==> config.mk <==
export PLATFORM = ihp-sg13g2
export DESIGN_NAME = cpu_intr_ctrl_flat
export DESIGN_NICKNAME = d
export VERILOG_FILES = /design/src/rtl/cpu_intr_ctrl_if.sv /design/src/rtl/cpu_intr_ctrl.sv /design/src/flat_wrapper.sv
export SDC_FILE = /design/constraint.sdc
export NUM_CORES = 1
export LEC_CHECK = 0
export ABC_AREA = 1
export ABC_CLOCK_PERIOD_IN_PS = 2200
export BUFFER_PORTS_ARGS = -buffer_cell sg13g2_buf_1
export CORE_MARGIN = 20
export CORE_UTILIZATION = 48
export CTS_CLUSTER_SIZE = 8
export DETAILED_ROUTE_END_ITERATION = 10
export GPL_ROUTABILITY_DRIVEN = 0
export PLACE_DENSITY = 0.87
export SYNTH_ARGS = -nofsm -noshare
export SYNTH_HDL_FRONTEND = slang
export SYNTH_SLANG_ARGS = --single-unit
==> constraint.sdc <==
create_clock -name clk -period 2.2 [get_ports clk]
set_input_delay 0.44 -clock clk [delete_from_list [all_inputs] [get_ports clk]]
set_output_delay 0.44 -clock clk [all_outputs]
set_load 0.01 [all_outputs]
==> src/rtl/cpu_intr_ctrl_if.sv <==
// Interrupt controller bus: request lines, config port,
// retire-boundary inputs and redirect / status outputs.
interface cpu_intr_ctrl_if #(
  parameter int N_SRC = 4,
  parameter int XLEN  = 32
);
  localparam int AW = (N_SRC > 1) ? $clog2(N_SRC) : 1;

  logic [N_SRC-1:0] irq;
  logic             cfg_we;
  logic [2:0]       cfg_sel;
  logic [XLEN-1:0]  cfg_wdata;
  logic             cpu_retire;
  logic [XLEN-1:0]  cpu_pc;
  logic             cpu_iret;
  logic             take;
  logic [XLEN-1:0]  take_pc;
  logic [XLEN-1:0]  epc;
  logic             in_service;
  logic [AW-1:0]    active_id;
  logic [N_SRC-1:0] pending;

  modport master (
    output irq, cfg_we, cfg_sel, cfg_wdata,
    output cpu_retire, cpu_pc, cpu_iret,
    input  take, take_pc, epc, in_service,
    input  active_id, pending
  );

  modport slave (
    input  irq, cfg_we, cfg_sel, cfg_wdata,
    input  cpu_retire, cpu_pc, cpu_iret,
    output take, take_pc, epc, in_service,
    output active_id, pending
  );
endinterface

==> src/rtl/cpu_intr_ctrl.sv <==
// Prioritised multi-source interrupt controller with per-source
// enable and level/edge mode, one-cycle redirect and iret restore.
module cpu_intr_ctrl #(
  parameter int              N_SRC     = 4,
  parameter int              XLEN      = 32,
  parameter logic [XLEN-1:0] VEC_RESET = 'h0000_0100
) (
  input logic           clk,
  input logic           rst_n,
  cpu_intr_ctrl_if.slave bus
);
  localparam int AW = (N_SRC > 1) ? $clog2(N_SRC) : 1;

  typedef enum logic [1:0] {
    IDLE,
    TAKE,
    SERV
  } st_t;

  st_t st, st_nx;

  logic [N_SRC-1:0] en_q, edge_q, irq_q, lat_q;
  logic [N_SRC-1:0] pend_v, req, w1c, clr, one;
  logic [XLEN-1:0]  base_q, tpc_q, epc_q;
  logic [AW-1:0]    id_q, win;
  logic             ie_q, pie_q, fire;
  logic             wr_en, wr_edge, wr_base, wr_ie, wr_w1c;

  assign wr_en   = bus.cfg_we && bus.cfg_sel == 3'd0;
  assign wr_edge = bus.cfg_we && bus.cfg_sel == 3'd1;
  assign wr_base = bus.cfg_we && bus.cfg_sel == 3'd2;
  assign wr_ie   = bus.cfg_we && bus.cfg_sel == 3'd3;
  assign wr_w1c  = bus.cfg_we && bus.cfg_sel == 3'd4;

  // Edges are latched for every source; only edge-mode ones show it.
  assign pend_v = (edge_q & lat_q) | (~edge_q & bus.irq);
  assign req    = pend_v & en_q;

  always_comb begin
    win = '0;
    for (int i = N_SRC - 1; i >= 0; i--)
      if (req[i]) win = AW'(i);
  end

  always_comb begin
    one      = '0;
    one[win] = 1'b1;
  end

  assign fire = (st == IDLE) && ie_q && (|req)
             && bus.cpu_retire && !bus.cpu_iret;

  assign w1c = wr_w1c ? bus.cfg_wdata[N_SRC-1:0] : '0;
  assign clr = w1c | ((fire && edge_q[win]) ? one : '0);

  always_ff @(posedge clk or negedge rst_n) begin
    if (!rst_n) st <= IDLE;
    else        st <= st_nx;
  end

  always_comb begin
    st_nx = st;
    unique case (st)
      IDLE:    if (fire) st_nx = TAKE;
      TAKE:    st_nx = SERV;
      SERV:    if (bus.cpu_iret) st_nx = IDLE;
      default: st_nx = IDLE;
    endcase
  end

  always_comb begin
    bus.take       = (st == TAKE);
    bus.take_pc    = (st == TAKE) ? tpc_q : '0;
    bus.in_service = (st != IDLE);
  end

  assign bus.epc       = epc_q;
  assign bus.active_id = id_q;
  assign bus.pending   = pend_v;

  always_ff @(posedge clk or negedge rst_n) begin
    if (!rst_n) begin
      en_q   <= '0;
      edge_q <= '0;
      irq_q  <= '0;
      lat_q  <= '0;
      base_q <= VEC_RESET;
      tpc_q  <= '0;
      epc_q  <= '0;
      id_q   <= '0;
      ie_q   <= 1'b0;
      pie_q  <= 1'b0;
    end else begin
      irq_q <= bus.irq;
      lat_q <= (lat_q & ~clr) | (bus.irq & ~irq_q);
      if (wr_en)   en_q   <= bus.cfg_wdata[N_SRC-1:0];
      if (wr_edge) edge_q <= bus.cfg_wdata[N_SRC-1:0];
      if (wr_base) base_q <= bus.cfg_wdata;
      // Taking the interrupt beats a same-cycle IE write.
      if (fire) begin
        epc_q <= bus.cpu_pc;
        id_q  <= win;
        tpc_q <= base_q + (XLEN'(win) << 2);
        pie_q <= ie_q;
        ie_q  <= 1'b0;
      end else if (st == SERV && bus.cpu_iret) begin
        ie_q <= pie_q;
      end else if (wr_ie) begin
        ie_q <= bus.cfg_wdata[0];
      end
    end
  end
endmodule

==> src/flat_wrapper.sv <==
// flat-port wrapper written by rule: the top's interface ports become plain ports
module cpu_intr_ctrl_flat 
#(
  parameter int              N_SRC     = 4,
  parameter int              XLEN      = 32,
  parameter logic [XLEN-1:0] VEC_RESET = 'h0000_0100
)
  (clk, rst_n, bus_irq, bus_cfg_we, bus_cfg_sel, bus_cfg_wdata, bus_cpu_retire, bus_cpu_pc, bus_cpu_iret, bus_take, bus_take_pc, bus_epc, bus_in_service, bus_active_id, bus_pending);
  cpu_intr_ctrl_if #(.N_SRC(N_SRC), .XLEN(XLEN)) bus_i ();
  input logic clk;
  input logic rst_n;
  input wire logic [$bits(bus_i.irq)-1:0] bus_irq;
  input wire logic [$bits(bus_i.cfg_we)-1:0] bus_cfg_we;
  input wire logic [$bits(bus_i.cfg_sel)-1:0] bus_cfg_sel;
  input wire logic [$bits(bus_i.cfg_wdata)-1:0] bus_cfg_wdata;
  input wire logic [$bits(bus_i.cpu_retire)-1:0] bus_cpu_retire;
  input wire logic [$bits(bus_i.cpu_pc)-1:0] bus_cpu_pc;
  input wire logic [$bits(bus_i.cpu_iret)-1:0] bus_cpu_iret;
  output wire logic [$bits(bus_i.take)-1:0] bus_take;
  output wire logic [$bits(bus_i.take_pc)-1:0] bus_take_pc;
  output wire logic [$bits(bus_i.epc)-1:0] bus_epc;
  output wire logic [$bits(bus_i.in_service)-1:0] bus_in_service;
  output wire logic [$bits(bus_i.active_id)-1:0] bus_active_id;
  output wire logic [$bits(bus_i.pending)-1:0] bus_pending;
  assign bus_i.irq = bus_irq;
  assign bus_i.cfg_we = bus_cfg_we;
  assign bus_i.cfg_sel = bus_cfg_sel;
  assign bus_i.cfg_wdata = bus_cfg_wdata;
  assign bus_i.cpu_retire = bus_cpu_retire;
  assign bus_i.cpu_pc = bus_cpu_pc;
  assign bus_i.cpu_iret = bus_cpu_iret;
  assign bus_take = bus_i.take;
  assign bus_take_pc = bus_i.take_pc;
  assign bus_epc = bus_i.epc;
  assign bus_in_service = bus_i.in_service;
  assign bus_active_id = bus_i.active_id;
  assign bus_pending = bus_i.pending;
  cpu_intr_ctrl #(.N_SRC(N_SRC), .XLEN(XLEN), .VEC_RESET(VEC_RESET)) u_core (.clk(clk), .rst_n(rst_n), .bus(bus_i));
endmodule
### Word-level counts from Yosys, hierarchy flattened

Cells that the tools add are included.

| storage, ports and cells | value |
|---|---|
| register bits | 118 |
| bits in latches | 0 |
| bits in writable memories | 0 |
| ROM bits | 0 |
| bits of input ports | 76 |
| output and inout bits | 72 |
| memories | 0 |

| cells by class | value |
|---|---|
| add/subtract/negate cells | 1 |
| multipliers | 0 |
| div/mod/pow operators | 0 |
| $lt $le $gt $ge | 2 |
| equal/unequal tests | 8 |
| shift operators | 0 |
| muxes and demuxes | 17 |
| bitwise logic cells | 11 |
| reduce and logical (&&, ||, !) cells | 19 |

Operators by type and width:

| cell | count |
|---|---|
| adder 32 x 4 -> 32 bit | 1 |
| two-way mux 32 bit | 1 |
| AND 4 bit | 5 |
| logical AND 1 bit | 12 |
| two-way mux 2 bit | 6 |
| NOT 4 bit | 3 |
| OR 4 bit | 3 |
| two-way mux 4 bit | 2 |
| equality test 3 x 2 -> 1 bit (second input constant) | 2 |
| one-hot mux 2 bit (3 select lines) | 1 |
| two-way mux 1 bit | 5 |
| OR reduction 4 bit | 1 |
| equality test 3 x 1 -> 1 bit (second input constant) | 1 |
| equality test 3 bit (second input constant) | 1 |
| zero test 3 bit | 1 |
| < comparator 2 x 3 -> 1 bit (second input constant) | 1 |
| nonzero test 3 bit | 1 |
| binary-select mux 1 bit (select 2 bit) | 1 |
| demux 1 bit (select 2 bit) | 1 |
| equality test 2 x 1 -> 1 bit (second input constant) | 1 |
| equality test 2 bit (second input constant) | 1 |
| >= comparator 2 x 1 -> 1 bit (second input constant) | 1 |
| zero test 2 bit | 1 |
| inequality test 2 x 1 -> 1 bit (second input constant) | 1 |
| 4 further kinds | 4 |

### Depth between registers and ports, before layout

Gate-level depths: netlist of run 1.

| depth | value |
|---|---|
| word-level depth | 17 |
| mapped depth | 20 |
| gate-level depth less buffers | 20 |

### Worst setup path before layout of run 1

No wires, ideal clock.

| path | value |
|---|---|
| path kind | input-to-reg |
| start | in bus_irq[3] |
| end | reg u_core.tpc_q[29] |
| setup time | 118 ps |
| arrival time | 2162 ps |
| path slack | -80 ps |
| cell stages on the path | 17 |
| buffers on the path | 1 |
| path through | nor2_1 -> nor2_2 -> nand2_1 -> nand2_2 -> a21oi_1 -> o21ai_1 -> nand4_1 -> nor3_2 -> nand4_1 -> nor3_2 -> nand3_1 -> buf_4 -> nor3_2 -> nand3_1 -> nand2_1 -> nand2_2 -> nand2_2 |

| between the ends | value |
|---|---|
| cells in the longest elaborated chain, start to end | 8 |

RTL lines:

| element | line | text |
|---|---|---|
| start: declaration | flat_wrapper.sv:12 | `input wire logic [$bits(bus_i.irq)-1:0] bus_irq;` |
| AND 4 bit * | cpu_intr_ctrl.sv:36 | `assign pend_v = (edge_q & lat_q) \| (~edge_q & bus.irq);` |
| OR 4 bit * | cpu_intr_ctrl.sv:36 |  |
| net bus_pending[3] | flat_wrapper.sv:24 | `output wire logic [$bits(bus_i.pending)-1:0] bus_pending;` |
| AND 4 bit * | cpu_intr_ctrl.sv:37 | `assign req = pend_v & en_q;` |
| two-way mux 2 bit (4 in a row) | cpu_intr_ctrl.sv:42 | `if (req[i]) win = AW'(i);` |
| adder 32 x 4 -> 32 bit | cpu_intr_ctrl.sv:103 | `tpc_q <= base_q + (XLEN'(win) << 2);` |
| end signal: assignment | cpu_intr_ctrl.sv:103 |  |
| end: declaration | cpu_intr_ctrl.sv:24 | `logic [XLEN-1:0] base_q, tpc_q, epc_q;` |

Mark *: on every way through the listed nets, which the timed path passes. The rest lies on a longest branch.
A chain may end at the register's enable or synchronous reset.

### Worst setup path after layout of run 1

| path | value |
|---|---|
| start | reg u_core.edge_q[1] |
| end | reg u_core.tpc_q[28] |

| between the ends | value |
|---|---|
| cells in the longest elaborated chain, start to end | 8 |

RTL lines:

| element | line | text |
|---|---|---|
| start: declaration | cpu_intr_ctrl.sv:22 | `logic [N_SRC-1:0] en_q, edge_q, irq_q, lat_q;` |
| start signal: assignment | cpu_intr_ctrl.sv:97 | `if (wr_edge) edge_q <= bus.cfg_wdata[N_SRC-1:0];` |
| NOT 4 bit | cpu_intr_ctrl.sv:36 |  |
| AND 4 bit | cpu_intr_ctrl.sv:36 |  |
| OR 4 bit * | cpu_intr_ctrl.sv:36 |  |
| AND 4 bit * | cpu_intr_ctrl.sv:37 |  |
| parallel branches: the longest is 4 deep, another holds adder 32 x 4 -> 32 bit | - |  |

Every way passes the cells marked *.

==> results of run 1 <==
[kinds of logic (layout without fill, tap and decap cells)]
logic type / after synthesis / after routing / share of synthesized area
AND/OR/NAND/NOR: 222 / 222 / 0.190
XOR/XNOR: 11 / 11 / 0.0161
multiplexers: 41 / 41 / 0.0752
buffers and inverters: 99 / 369 / 0.0609
AO/OA/AOI/OAI: 80 / 80 / 0.0737
flip-flops: 118 / 118 / 0.584
[power by group through the flow]
stage / logic [W] / registers, W / clock network (W)
floorplan: 0.000698 / 0.00413 / 0
global placement: 0.00117 / 0.00410 / 0
detailed placement: 0.00120 / 0.00413 / 0
CTS: 0.00123 / 0.00411 / 0.00301
global route: 0.00137 / 0.00417 / 0.00313
finish: 0.00122 / 0.00411 / 0.00300
[flip-flops by register name, summed over array words and instances, names as in the netlist]
| register | count |
|---|---|
| u_core.st | 2 |
| u_core.lat_q | 4 |
| u_core.bus.epc | 32 |
| u_core.ie_q | 1 |
| u_core.pie_q | 1 |
| u_core.bus.active_id | 2 |
| u_core.edge_q | 4 |
| u_core.irq_q | 4 |
| u_core.en_q | 4 |
| u_core.base_q | 32 |
| u_core.tpc_q | 32 |
[per-layer routing]
metal | vias to the layer above | share of wire | wire [µm] | GRT usage
Metal1 | 2465 | - | - | -
Metal2 | 2035 | 0.52 | 10700 | 0.204
Metal3 | 94 | 0.46 | 9370 | 0.132
Metal4 | 0 | 0.022 | 442 | 0
Metal5 | - | 0 | 0 | 0
[what timing repair did]
item,in CTS,in global routing
endpoints found under the setup margin,0,9
setup buffers,0,9
hold buffers,0,0
resized for setup,0,12
[synth_stat cells]
master    instances  area, µm²
dfrbpq_1        118       5780
inv_1            73        397
nor2_1           68        494
nand2_1          59        428
o21ai_1          42        381
mux2_1           41        744
a21oi_1          37        336
nand3_1          32        290
buf_1            21        152
nor2b_1          19        172
nand2_2          10        109
xnor2_1          10        145
nor3_1            9       81.6
nor2_2            6       65.3
nor3_2            6       98.0
nand4_1           4       43.5
nand2b_1          3       27.2
buf_4             2       29.0
inv_2             2       14.5
nand3b_1          2       25.4
nor2b_2           2       25.4
nor4_1            2       21.8
a21o_1            1       12.7
buf_2             1       9.07
xor2_1            1       14.5
[worst max-delay path, delay by kind of cell, from the launching register on]
family | cells | cell delay, ns
AOI/OAI and AO/OA | 3 | 0.26
buffers and inverters | 4 | 0.37
and+or+nand+nor | 11 | 1.16
DFF | 1 | 0.19
[cells in the final DEF (no fill, tap or decap), drive strengths merged]
master | netlist | final
mux2 | 41 | 41
xnor2 | 10 | 10
nand3 | 32 | 32
a21o | 1 | 1
nor2 | 74 | 74
nand4 | 4 | 4
buf | 24 | 284
o21ai | 42 | 42
nor3 | 15 | 15
nand2b | 3 | 3
nor4 | 2 | 2
dfrbpq | 118 | 118
nor2b | 21 | 21
a21oi | 37 | 37
xor2 | 1 | 1
nand3b | 2 | 2
nand2 | 69 | 69
inv | 75 | 85
[final cells by class]
| cell class | count | area, µm² | share of cell area |
|---|---|---|---|
| clock buffers | 49 | 1500 | 0.115 |
| clock inverters | 10 | 54.4 | 0.00418 |
| inverters | 75 | 414 | 0.0318 |
| multi-input cells | 354 | 3530 | 0.271 |
| flip-flops and latches | 118 | 5790 | 0.444 |
| repair buffers | 235 | 1740 | 0.133 |
[path summary, 6_finish.rpt]
check	cells after the start	end	from
min in group asynchronous	1	u_core.base_q[30]	rst_n
worst min register to register	1	u_core.lat_q[1]	u_core.irq_q[1]
worst max-delay path	18	u_core.tpc_q[28]	u_core.edge_q[1]
worst max register to register	18	u_core.tpc_q[28]	u_core.edge_q[1]
max in group asynchronous	4	u_core.base_q[0]	rst_n
worst min-delay path	1	u_core.irq_q[2]	bus_irq[2]
[metrics by stage]
stage	instance area, µm²	hold WS [ns]	TNS (ns)
after global placement	11400	0.246	-0.417
final	13000	0.199	0
after global routing	13000	0.186	-0.319
after detailed placement	11400	0.250	-0.913
after floorplan	9900	0.238	-0.248
after CTS	12900	0.190	0
==> qor.txt, run 1 <==
status: finished with violations
failing checks: fanout limit
Port Buffers: 147
synthesized cell area: 9900 µm²
Max VDD drop: 5910 µV
die width: 184 µm
Die H: 184 µm
Worst path slowest cell: dfrbpq_2
Fill cells: 948
crit-path cells: nor2b_2 -> nor3_2 -> inv_2 -> nand2_2 -> nand3_1 -> o21ai_1 -> nand4_1 -> nor3_2 -> nand4_1 -> buf_4 -> nor3_2 -> nand3_1 -> nor3_2 -> buf_2 -> buf_1 -> a21oi_2 -> nand2_1 -> o21ai_1
Final period util: 0.957
final WL: 20500 µm
Die Area: 33700 µm²
global route total overflow: 0
RSZ-0062 raised after global routing: true
worst setup margin: 0.0937 ns
Starting Density: 0.495
# IOs: 148
Reg2Reg Setup Slack: 0.09 ns
Tmin final: 2.11 ns
initial antenna violation count: 0
startpoint types: flop
CTS root buf: buf_8
max incr delay on CP: 0.19 ns
final setup fails: 0
worst slew pin tran: 0.343 ns
Max FO, Critical Path: 3
kind of critical path: flop to flop
Synth cell types: 25
# Taps: 0
Final Non-Filler Cells: 841
Final Hold Fails: 0
First-pass DRT Iterations: 4
vias in the first global route: 4714
Combinational Power Share: 0.147
switch share: 0.205
Syn Nets: 647
number of remaining DRC errors: 0
Via density: 5.46
Cell Pwr Density: 640 nW/µm²
Syn Inst Count: 571
initial DRC count: 197
synth warn: 1
CTS tree: built
Max-Cap Viols: 0
pre-CTS setup slack: -0.153 ns
ANT nets after route: 0
max-fanout violation count: 1
Antenna Cells: 0
worst min path class: input port to flop
H-tree depth: 5
TritonCTS buffer count: 49
Int Pwr: 0.00663 W
Post-Syn Area per Cell: 17.3 µm²
Vias: 4594
Net Sw Power: 0.00171 W
Yosys reg bits: 118
clock slew at the register clock pins of the worst setup and hold paths: 0.02 ns
Max Clock Freq: 475 MHz
Pwr Total: 0.00834 W
Layout Nets: 909
Critical Path AT: 2.34 ns
area added between synthesis and finish: 31.6%
Setup crit end kind: flop
Core Area: 20000 µm²
insertion delay to the later sink of the worst-skew pair: 0.36 ns
largest net degree at the start of global routing: 17
post-layout util: 0.651
WL per Instance: 24.4 µm
clk buf depth: 3
placed cell count: 773
crit-path most repeated cell: nor3_2
first-pass GRT wire length: 31700 µm
DP HPWL: 15600 µm
Total GRT Usage: 0.0819
relative slew slack: 0.863
clock power share: 0.360
Flop pwr share: 0.493
CP required: 2.43 ns
sequential area share after synthesis: 0.584
max-slew violation count: 0
clock skew: 0.00558 ns
number of placement rows: 37
total clock sinks: 118
Leak: 539 nW
share of layout cells above drive strength 1: 0.109
No activity file was read; power rests on OpenSTA's default activity.
==> inputs of run 2 (changes only) <==
--- a/config.mk
+++ b/config.mk
@@ -8,12 +8,14 @@
 export ABC_AREA = 1
 export ABC_CLOCK_PERIOD_IN_PS = 2200
 export BUFFER_PORTS_ARGS = -buffer_cell sg13g2_buf_1
+export CAP_MARGIN = 30
 export CORE_MARGIN = 20
-export CORE_UTILIZATION = 48
+export CORE_UTILIZATION = 49
+export CTS_BUF_LIST = sg13g2_buf_4
 export CTS_CLUSTER_SIZE = 8
 export DETAILED_ROUTE_END_ITERATION = 10
 export GPL_ROUTABILITY_DRIVEN = 0
-export PLACE_DENSITY = 0.87
+export PLACE_DENSITY = 0.89
 export SYNTH_ARGS = -nofsm -noshare
 export SYNTH_HDL_FRONTEND = slang
 export SYNTH_SLANG_ARGS = --single-unit
==> run 2 against run 1 <==
Net effect:
- the flow still finishes with violations (fanout limit)
- final cell count fell by 0.24%
- via count fell by 2.8%
- total power fell by 19%
- clock skew rose by 0.0070 ns
- design area fell by 6.1%
- die area fell by 1.6%
- combinational power barely moved
- critical endpoint unchanged
- largest cell class unchanged
==> qor.txt, run 2 (synthesis gave the netlist of run 1 again) <==
Finished Cell Area: 12200 µm² (-6.1%)
Starting Density: 0.514 (+0.0189)
initial DRC count: 188 (-4.6%)
max-fanout violation count: 1 (unchanged)
Pwr Total: 0.00673 W (-19%)
die width: 182 µm (-0.80%)
First-pass DRT Iterations: 4 (unchanged)
Critical Path AT: 2.41 ns (+0.07 ns)
clock slew at the register clock pins of the worst setup and hold paths: 0.03 ns (about the same)
Vias: 4467 (-2.8%)
status: finished with violations
Placed Instance Area: 11400 µm² (-0.13%)
Antenna Cells: 0 (unchanged)
total clock sinks: 118 (unchanged)
clk buf depth: 3 (unchanged)
Max Clock Freq: 460 MHz (-3.1%)
first-pass GRT wire length: 30900 µm (-2.5%)
global route total overflow: 0 (unchanged)
crit-path cells: nor2b_2 -> nor3_2 -> inv_2 -> nand2_2 -> nand3_1 -> o21ai_1 -> nand4_1 -> nor3_2 -> nand4_1 -> buf_4 -> nor3_2 -> nand3_1 -> nor3_2 -> buf_8 -> nand2_2 -> nand2_2 -> nand2_2 -> o21ai_1
CP required: 2.44 ns (about the same)
Tmin final: 2.17 ns (+0.0680 ns)
H-tree depth: 5 (unchanged)
Flop pwr share: 0.609 (+0.116)
CTS tree: built
most frequent cells in the layout: buf_1, dfrbpq_1, inv_1, nor2_1, nand2_1
max-slew violation count: 0 (unchanged)
kind of critical path: flop to flop
TritonCTS buffer count: 49 (unchanged)
Metal2 wire length: 10200 µm (-5.4%)
relative slew slack: 0.842 (-0.0216)
Total GRT Usage: 0.0802 (-0.00170)
share of layout cells above drive strength 1: 0.110 (+0.000261)
final setup fails: 0 (unchanged)
largest net degree at the start of global routing: 17 (unchanged)
RSZ-0062 raised after global routing: true
clock skew: 0.0125 ns (+0.00696 ns)
DP HPWL: 15500 µm (-0.68%)
number of remaining DRC errors: 0 (unchanged)
number of placement rows: 36 (-2.7%)
Die Area: 33200 µm² (-1.6%)
worst slew pin tran: 0.397 ns (+0.0542 ns)
worst min path class: input port to flop
commonest non-fill, non-tap cell in the layout: buf_1
delay-heaviest family, CP: simple AND/OR/NAND/NOR gates
cts hold-fix bufs: 0 (unchanged)
Reg2Reg Setup Slack: 0.03 ns (-0.07 ns)
# Taps: 0 (unchanged)
Net Sw Power: 0.00145 W (-15%)
Leak: 515 nW (-4.5%)
area added between synthesis and finish: 23.6%
Metal4 wire length: 399 µm (-9.7%)
WL Metal3: 9130 µm (-2.6%)
Via density: 5.32 (-2.5%)
initial antenna violation count: 0 (unchanged)
switch share: 0.215 (+0.00999)
WL per Instance: 23.5 µm (-4.0%)
Port Buffers: 147 (unchanged)
clock power share: 0.210 (-0.150)
CTS root buf: buf_4
# IOs: 148 (unchanged)
max incr delay on CP: 0.20 ns (about the same)
Min Hold Slack: 0.188 ns (-0.0111 ns)
Core Area: 19300 µm² (-3.7%)
Layout Nets: 907 (-0.22%)
worst setup margin: 0.0257 ns (-0.0680 ns)
startpoint types: flop
Cell Pwr Density: 550 nW/µm² (-14%)
Setup crit end kind: flop
final WL: 19700 µm (-4.2%)
Final Hold Fails: 0 (unchanged)
Max VDD drop: 6180 µV (+4.6%)
Die H: 182 µm (-0.80%)
Max FO, Critical Path: 6 (+3)
Max-Cap Viols: 0 (unchanged)
Fill cells: 949 (+0.11%)
ANT nets after route: 0 (unchanged)
vias in the first global route: 4686 (-0.59%)
Bufs and invs on worst path: 3 (-1)
Worst path slowest cell: dfrbpq_2
insertion delay to the later sink of the worst-skew pair: 0.37 ns (about the same)
failing checks: fanout limit
Int Pwr: 0.00528 W (-20%)
Combinational Power Share: 0.180 (+0.033)
pre-CTS setup slack: -0.186 ns (-0.0330 ns)
Final period util: 0.988 (+0.0309)
==> run 2: metrics by stage <==
stage,instances,setup TNS [ns],utilization
2_1_floorplan,571,-0.248,-
3_3_place_gp,771,-0.547,0.589
3_5_place_dp,771,-1.33,0.589
4_1_cts,830,0,0.629
5_1_grt,839,-1.09,0.635
6_report,839,0,0.635
==> run 2: path summary, 6_finish.rpt <==
| kind | from | endpoint | cells after the start |
|---|---|---|---|
| min in group asynchronous | rst_n | u_core.base_q[23] | 1 |
| hold reg to reg | u_core.irq_q[3] | u_core.lat_q[3] | 1 |
| hold / removal | bus_irq[2] | u_core.irq_q[2] | 1 |
| setup / recovery | u_core.edge_q[1] | u_core.tpc_q[28] | 18 |
| setup reg to reg | u_core.edge_q[1] | u_core.tpc_q[28] | 18 |
| max in group asynchronous | rst_n | u_core.lat_q[3] | 3 |
==> run 2: power groups by stage <==
stage / Sequential (W) / Combinational (W) / Clock (W)
3_3_place_gp: 0.00410 / 0.00118 / 0
4_1_cts: 0.00410 / 0.00122 / 0.00143
5_1_grt: 0.00415 / 0.00136 / 0.00154
3_5_place_dp: 0.00413 / 0.00120 / 0
2_1_floorplan: 0.00413 / 0.000698 / 0
6_report: 0.00410 / 0.00121 / 0.00142
==> run 2: metal layers <==
layer   track usage  up-vias  share of wire
Metal5            0        -              0
Metal4      0.00162        0          0.020
Metal3        0.133       62           0.46
Metal2        0.193     1936           0.52
Metal1            -     2469              -
==> run 2: final cells by class <==
cell class	count	area [µm²]	area share
inverters	75	414	0.0338
clock buffers	49	711	0.0582
flip-flops and latches	118	5790	0.473
clock inverters	10	54.4	0.00445
repair buffers	233	1730	0.142
multi-input cells	354	3530	0.289
==> run 2: repair_timing <==
action / CTS / global route
setup endpoints to repair: 0 / 11
setup buffers: 0 / 9
resized for setup: 0 / 8
==> inputs of run 3 (changes only) <==
--- a/config.mk
+++ b/config.mk
@@ -9,13 +9,15 @@
 export ABC_CLOCK_PERIOD_IN_PS = 2200
 export BUFFER_PORTS_ARGS = -buffer_cell sg13g2_buf_1
 export CAP_MARGIN = 30
+export CELL_PAD_IN_SITES_DETAIL_PLACEMENT = 1
+export CELL_PAD_IN_SITES_GLOBAL_PLACEMENT = 2
 export CORE_MARGIN = 20
-export CORE_UTILIZATION = 49
-export CTS_BUF_LIST = sg13g2_buf_4
+export CORE_UTILIZATION = 32
+export CTS_BUF_LIST = sg13g2_buf_2 sg13g2_buf_4 sg13g2_buf_8
 export CTS_CLUSTER_SIZE = 8
 export DETAILED_ROUTE_END_ITERATION = 10
 export GPL_ROUTABILITY_DRIVEN = 0
-export PLACE_DENSITY = 0.89
+export PLACE_DENSITY_LB_ADDON = 0.1
 export SYNTH_ARGS = -nofsm -noshare
 export SYNTH_HDL_FRONTEND = slang
 export SYNTH_SLANG_ARGS = --single-unit
==> run 3 against run 2 <==
Net effect:
- critical path depth did not move
- highest routed layer unchanged
- die area is 40% higher
- the flow finishes with violations (fanout limit, setup timing)
- fmax decreased by 4.2%
- setup slack worse by 0.096 ns
- via count up 2.3%
- clock skew is 0.0089 ns lower
- register-to-register slack worse by 0.096 ns
- core utilization down 21 points
- global-route usage is 1.4 points lower
- clock power increased by 69%
- first-iteration DRC count shrank 11%
- sequential share of layout area decreased by 2.0 points
==> qor.txt, run 3 (synthesis gave the netlist of run 1 again) <==
status: finished with violations
failing checks: fanout limit, setup timing
Core Area: 29900 µm² (+55%)
# IOs: 148 (unchanged)
Port Buffers: 147 (unchanged)
kind of critical path: flop to flop
share of layout cells above drive strength 1: 0.120 (+0.0105)
insertion delay to the later sink of the worst-skew pair: 0.30 ns (-0.07 ns)
commonest non-fill, non-tap cell in the layout: buf_1
CTS tree: built
startpoint types: flop
clock skew: 0.00360 ns (-0.00894 ns)
Metal4 wire length: 57 µm (-86%)
# Taps: 0 (unchanged)
Leak: 1070 nW (+110%)
clk buf depth: 3 (unchanged)
max-slew violation count: 0 (unchanged)
number of remaining DRC errors: 0 (unchanged)
first-pass GRT wire length: 35000 µm (+13%)
Vias: 4569 (+2.3%)
die width: 216 µm (+19%)
total clock sinks: 118 (unchanged)
Total GRT Usage: 0.0665 (-0.0136)
ANT nets after route: 0 (unchanged)
Placed Instance Area: 11400 µm² (+0.51%)
final setup fails: 9 (+9)
Setup crit end kind: flop
initial DRC count: 167 (-11%)
global route total overflow: 0 (unchanged)
CTS root buf: buf_8
top layer reached by signal wires: Metal4
post-layout util: 0.427 (-0.207)
most frequent cells in the layout: buf_1, dfrbpq_1, inv_1, nor2_1, nand2_1
CP required: 2.37 ns (-0.07 ns)
worst setup margin: -0.0705 ns (-0.0962 ns)
max-fanout violation count: 1 (unchanged)
Max-Cap Viols: 0 (unchanged)
H-tree depth: 5 (unchanged)
clock slew at the register clock pins of the worst setup and hold paths: 0.02 ns (about the same)
vias in the first global route: 5220 (+11%)
RSZ-0062 raised after global routing: true
worst min path class: flop to flop
WL Metal3: 11000 µm (+21%)
Max FO, Critical Path: 4 (-2)
largest net degree at the start of global routing: 17 (unchanged)
relative slew slack: 0.863 (+0.0219)
WL per Instance: 27.3 µm (+16%)
Finished Cell Area: 12800 µm² (+4.4%)
hold wc startpoint: u_core.irq_q[3]
Metal2 wire length: 12100 µm (+19%)
First-pass DRT Iterations: 4 (unchanged)
Final Non-Filler Cells: 849 (+1.2%)
TritonCTS buffer count: 49 (unchanged)
number of placement rows: 45 (+25%)
worst setup path startpoint: u_core.edge_q[1]
r2r startpoint: u_core.edge_q[1]
worst slew pin tran: 0.342 ns (-0.0550 ns)
Cell Pwr Density: 606 nW/µm² (+10%)
final WL: 23200 µm (+18%)
Via density: 5.38 (+1.1%)
Starting Density: 0.331 (-0.182)
Final period util: 1.03 (+0.0437)
initial antenna violation count: 0 (unchanged)
Critical Path AT: 2.44 ns (+0.03 ns)
Max VDD drop: 5570 µV (-9.8%)
DP HPWL: 18400 µm (+19%)
Tmin final: 2.27 ns (+0.0962 ns)
Antenna Cells: 0 (unchanged)
area added between synthesis and finish: 29.0%
placed cell count: 778 (+0.91%)
Die H: 216 µm (+19%)
Die Area: 46600 µm² (+40%)
Max Clock Freq: 440 MHz (-4.2%)
Layout Nets: 917 (+1.1%)
Final Hold Fails: 0 (unchanged)
==> run 3: worst paths after layout <==
kind / endpoint / cells after the start / slack [ns]
setup / recovery: u_core.tpc_q[21] / 18 / -0.07
hold / removal: u_core.lat_q[3] / 1 / 0.25
setup reg to reg: u_core.tpc_q[21] / 18 / -0.07
hold reg to reg: u_core.lat_q[3] / 1 / 0.25
max in group asynchronous: u_core.bus.epc[17] / 3 / 1.11
min in group asynchronous: u_core.bus.active_id[1] / 1 / 0.55
==> run 3: cell type report <==
| cell class | count | area [µm²] |
|---|---|---|
| timing repair buffer | 243 | 1800 |
| clock inverter | 10 | 54.4 |
| inverter | 75 | 415 |
| multi-input combinational | 354 | 3550 |
| fill | 2112 | 17100 |
| clock buffer | 49 | 1160 |
| sequential | 118 | 5790 |
==> run 3: per-layer routing <==
metal / up-vias / GRT usage
Metal5: - / 0
Metal4: 0 / 0
Metal3: 16 / 0.114
Metal2: 2059 / 0.156
Metal1: 2494 / -
==> run 3: repair_timing <==
| item | in CTS | in global routing |
|---|---|---|
| setup buffers | 0 | 12 |
| setup endpoints to repair | 0 | 14 |
| hold buffers | 0 | 0 |
| gates resized for setup | 0 | 19 |
==> run 3: where the power goes <==
group	switching (W)	total, W	internal (W)
registers	0.000244	0.00412	0.00388
clock network	0.000757	0.00240	0.00164
logic	0.000624	0.00122	0.000593
total	0.00162	0.00774	0.00611
==> run 3: through the flow <==
step	hold slack, ns	setup TNS, ns	total power [W]	setup slack [ns]
finish	0.252	-0.359	0.00774	-0.0705
global route	0.228	-3.16	0.00811	-0.274
CTS	0.231	0	0.00781	0.0367
detailed placement	0.249	-2.16	0.00537	-0.232
global placement	0.246	-1.68	0.00534	-0.219
floorplan	0.238	-0.248	0.00482	-0.0743
==> run 3: worst max-delay path, cell delays in order, from the launching register on <==
cell and delay [ns]:
dfrbpq_2 0.20, nor2b_2 0.10, nor3_2 0.13, inv_2 0.05, nand2_2 0.05, nand3_1 0.09
o21ai_1 0.18, nand4_1 0.20, nor3_2 0.14, nand4_1 0.12, buf_4 0.12, buf_1 0.07
nor2_2 0.10, buf_1 0.10, nand3_1 0.10, buf_2 0.12, o21ai_1 0.11, nand3b_1 0.11
o21ai_1 0.05
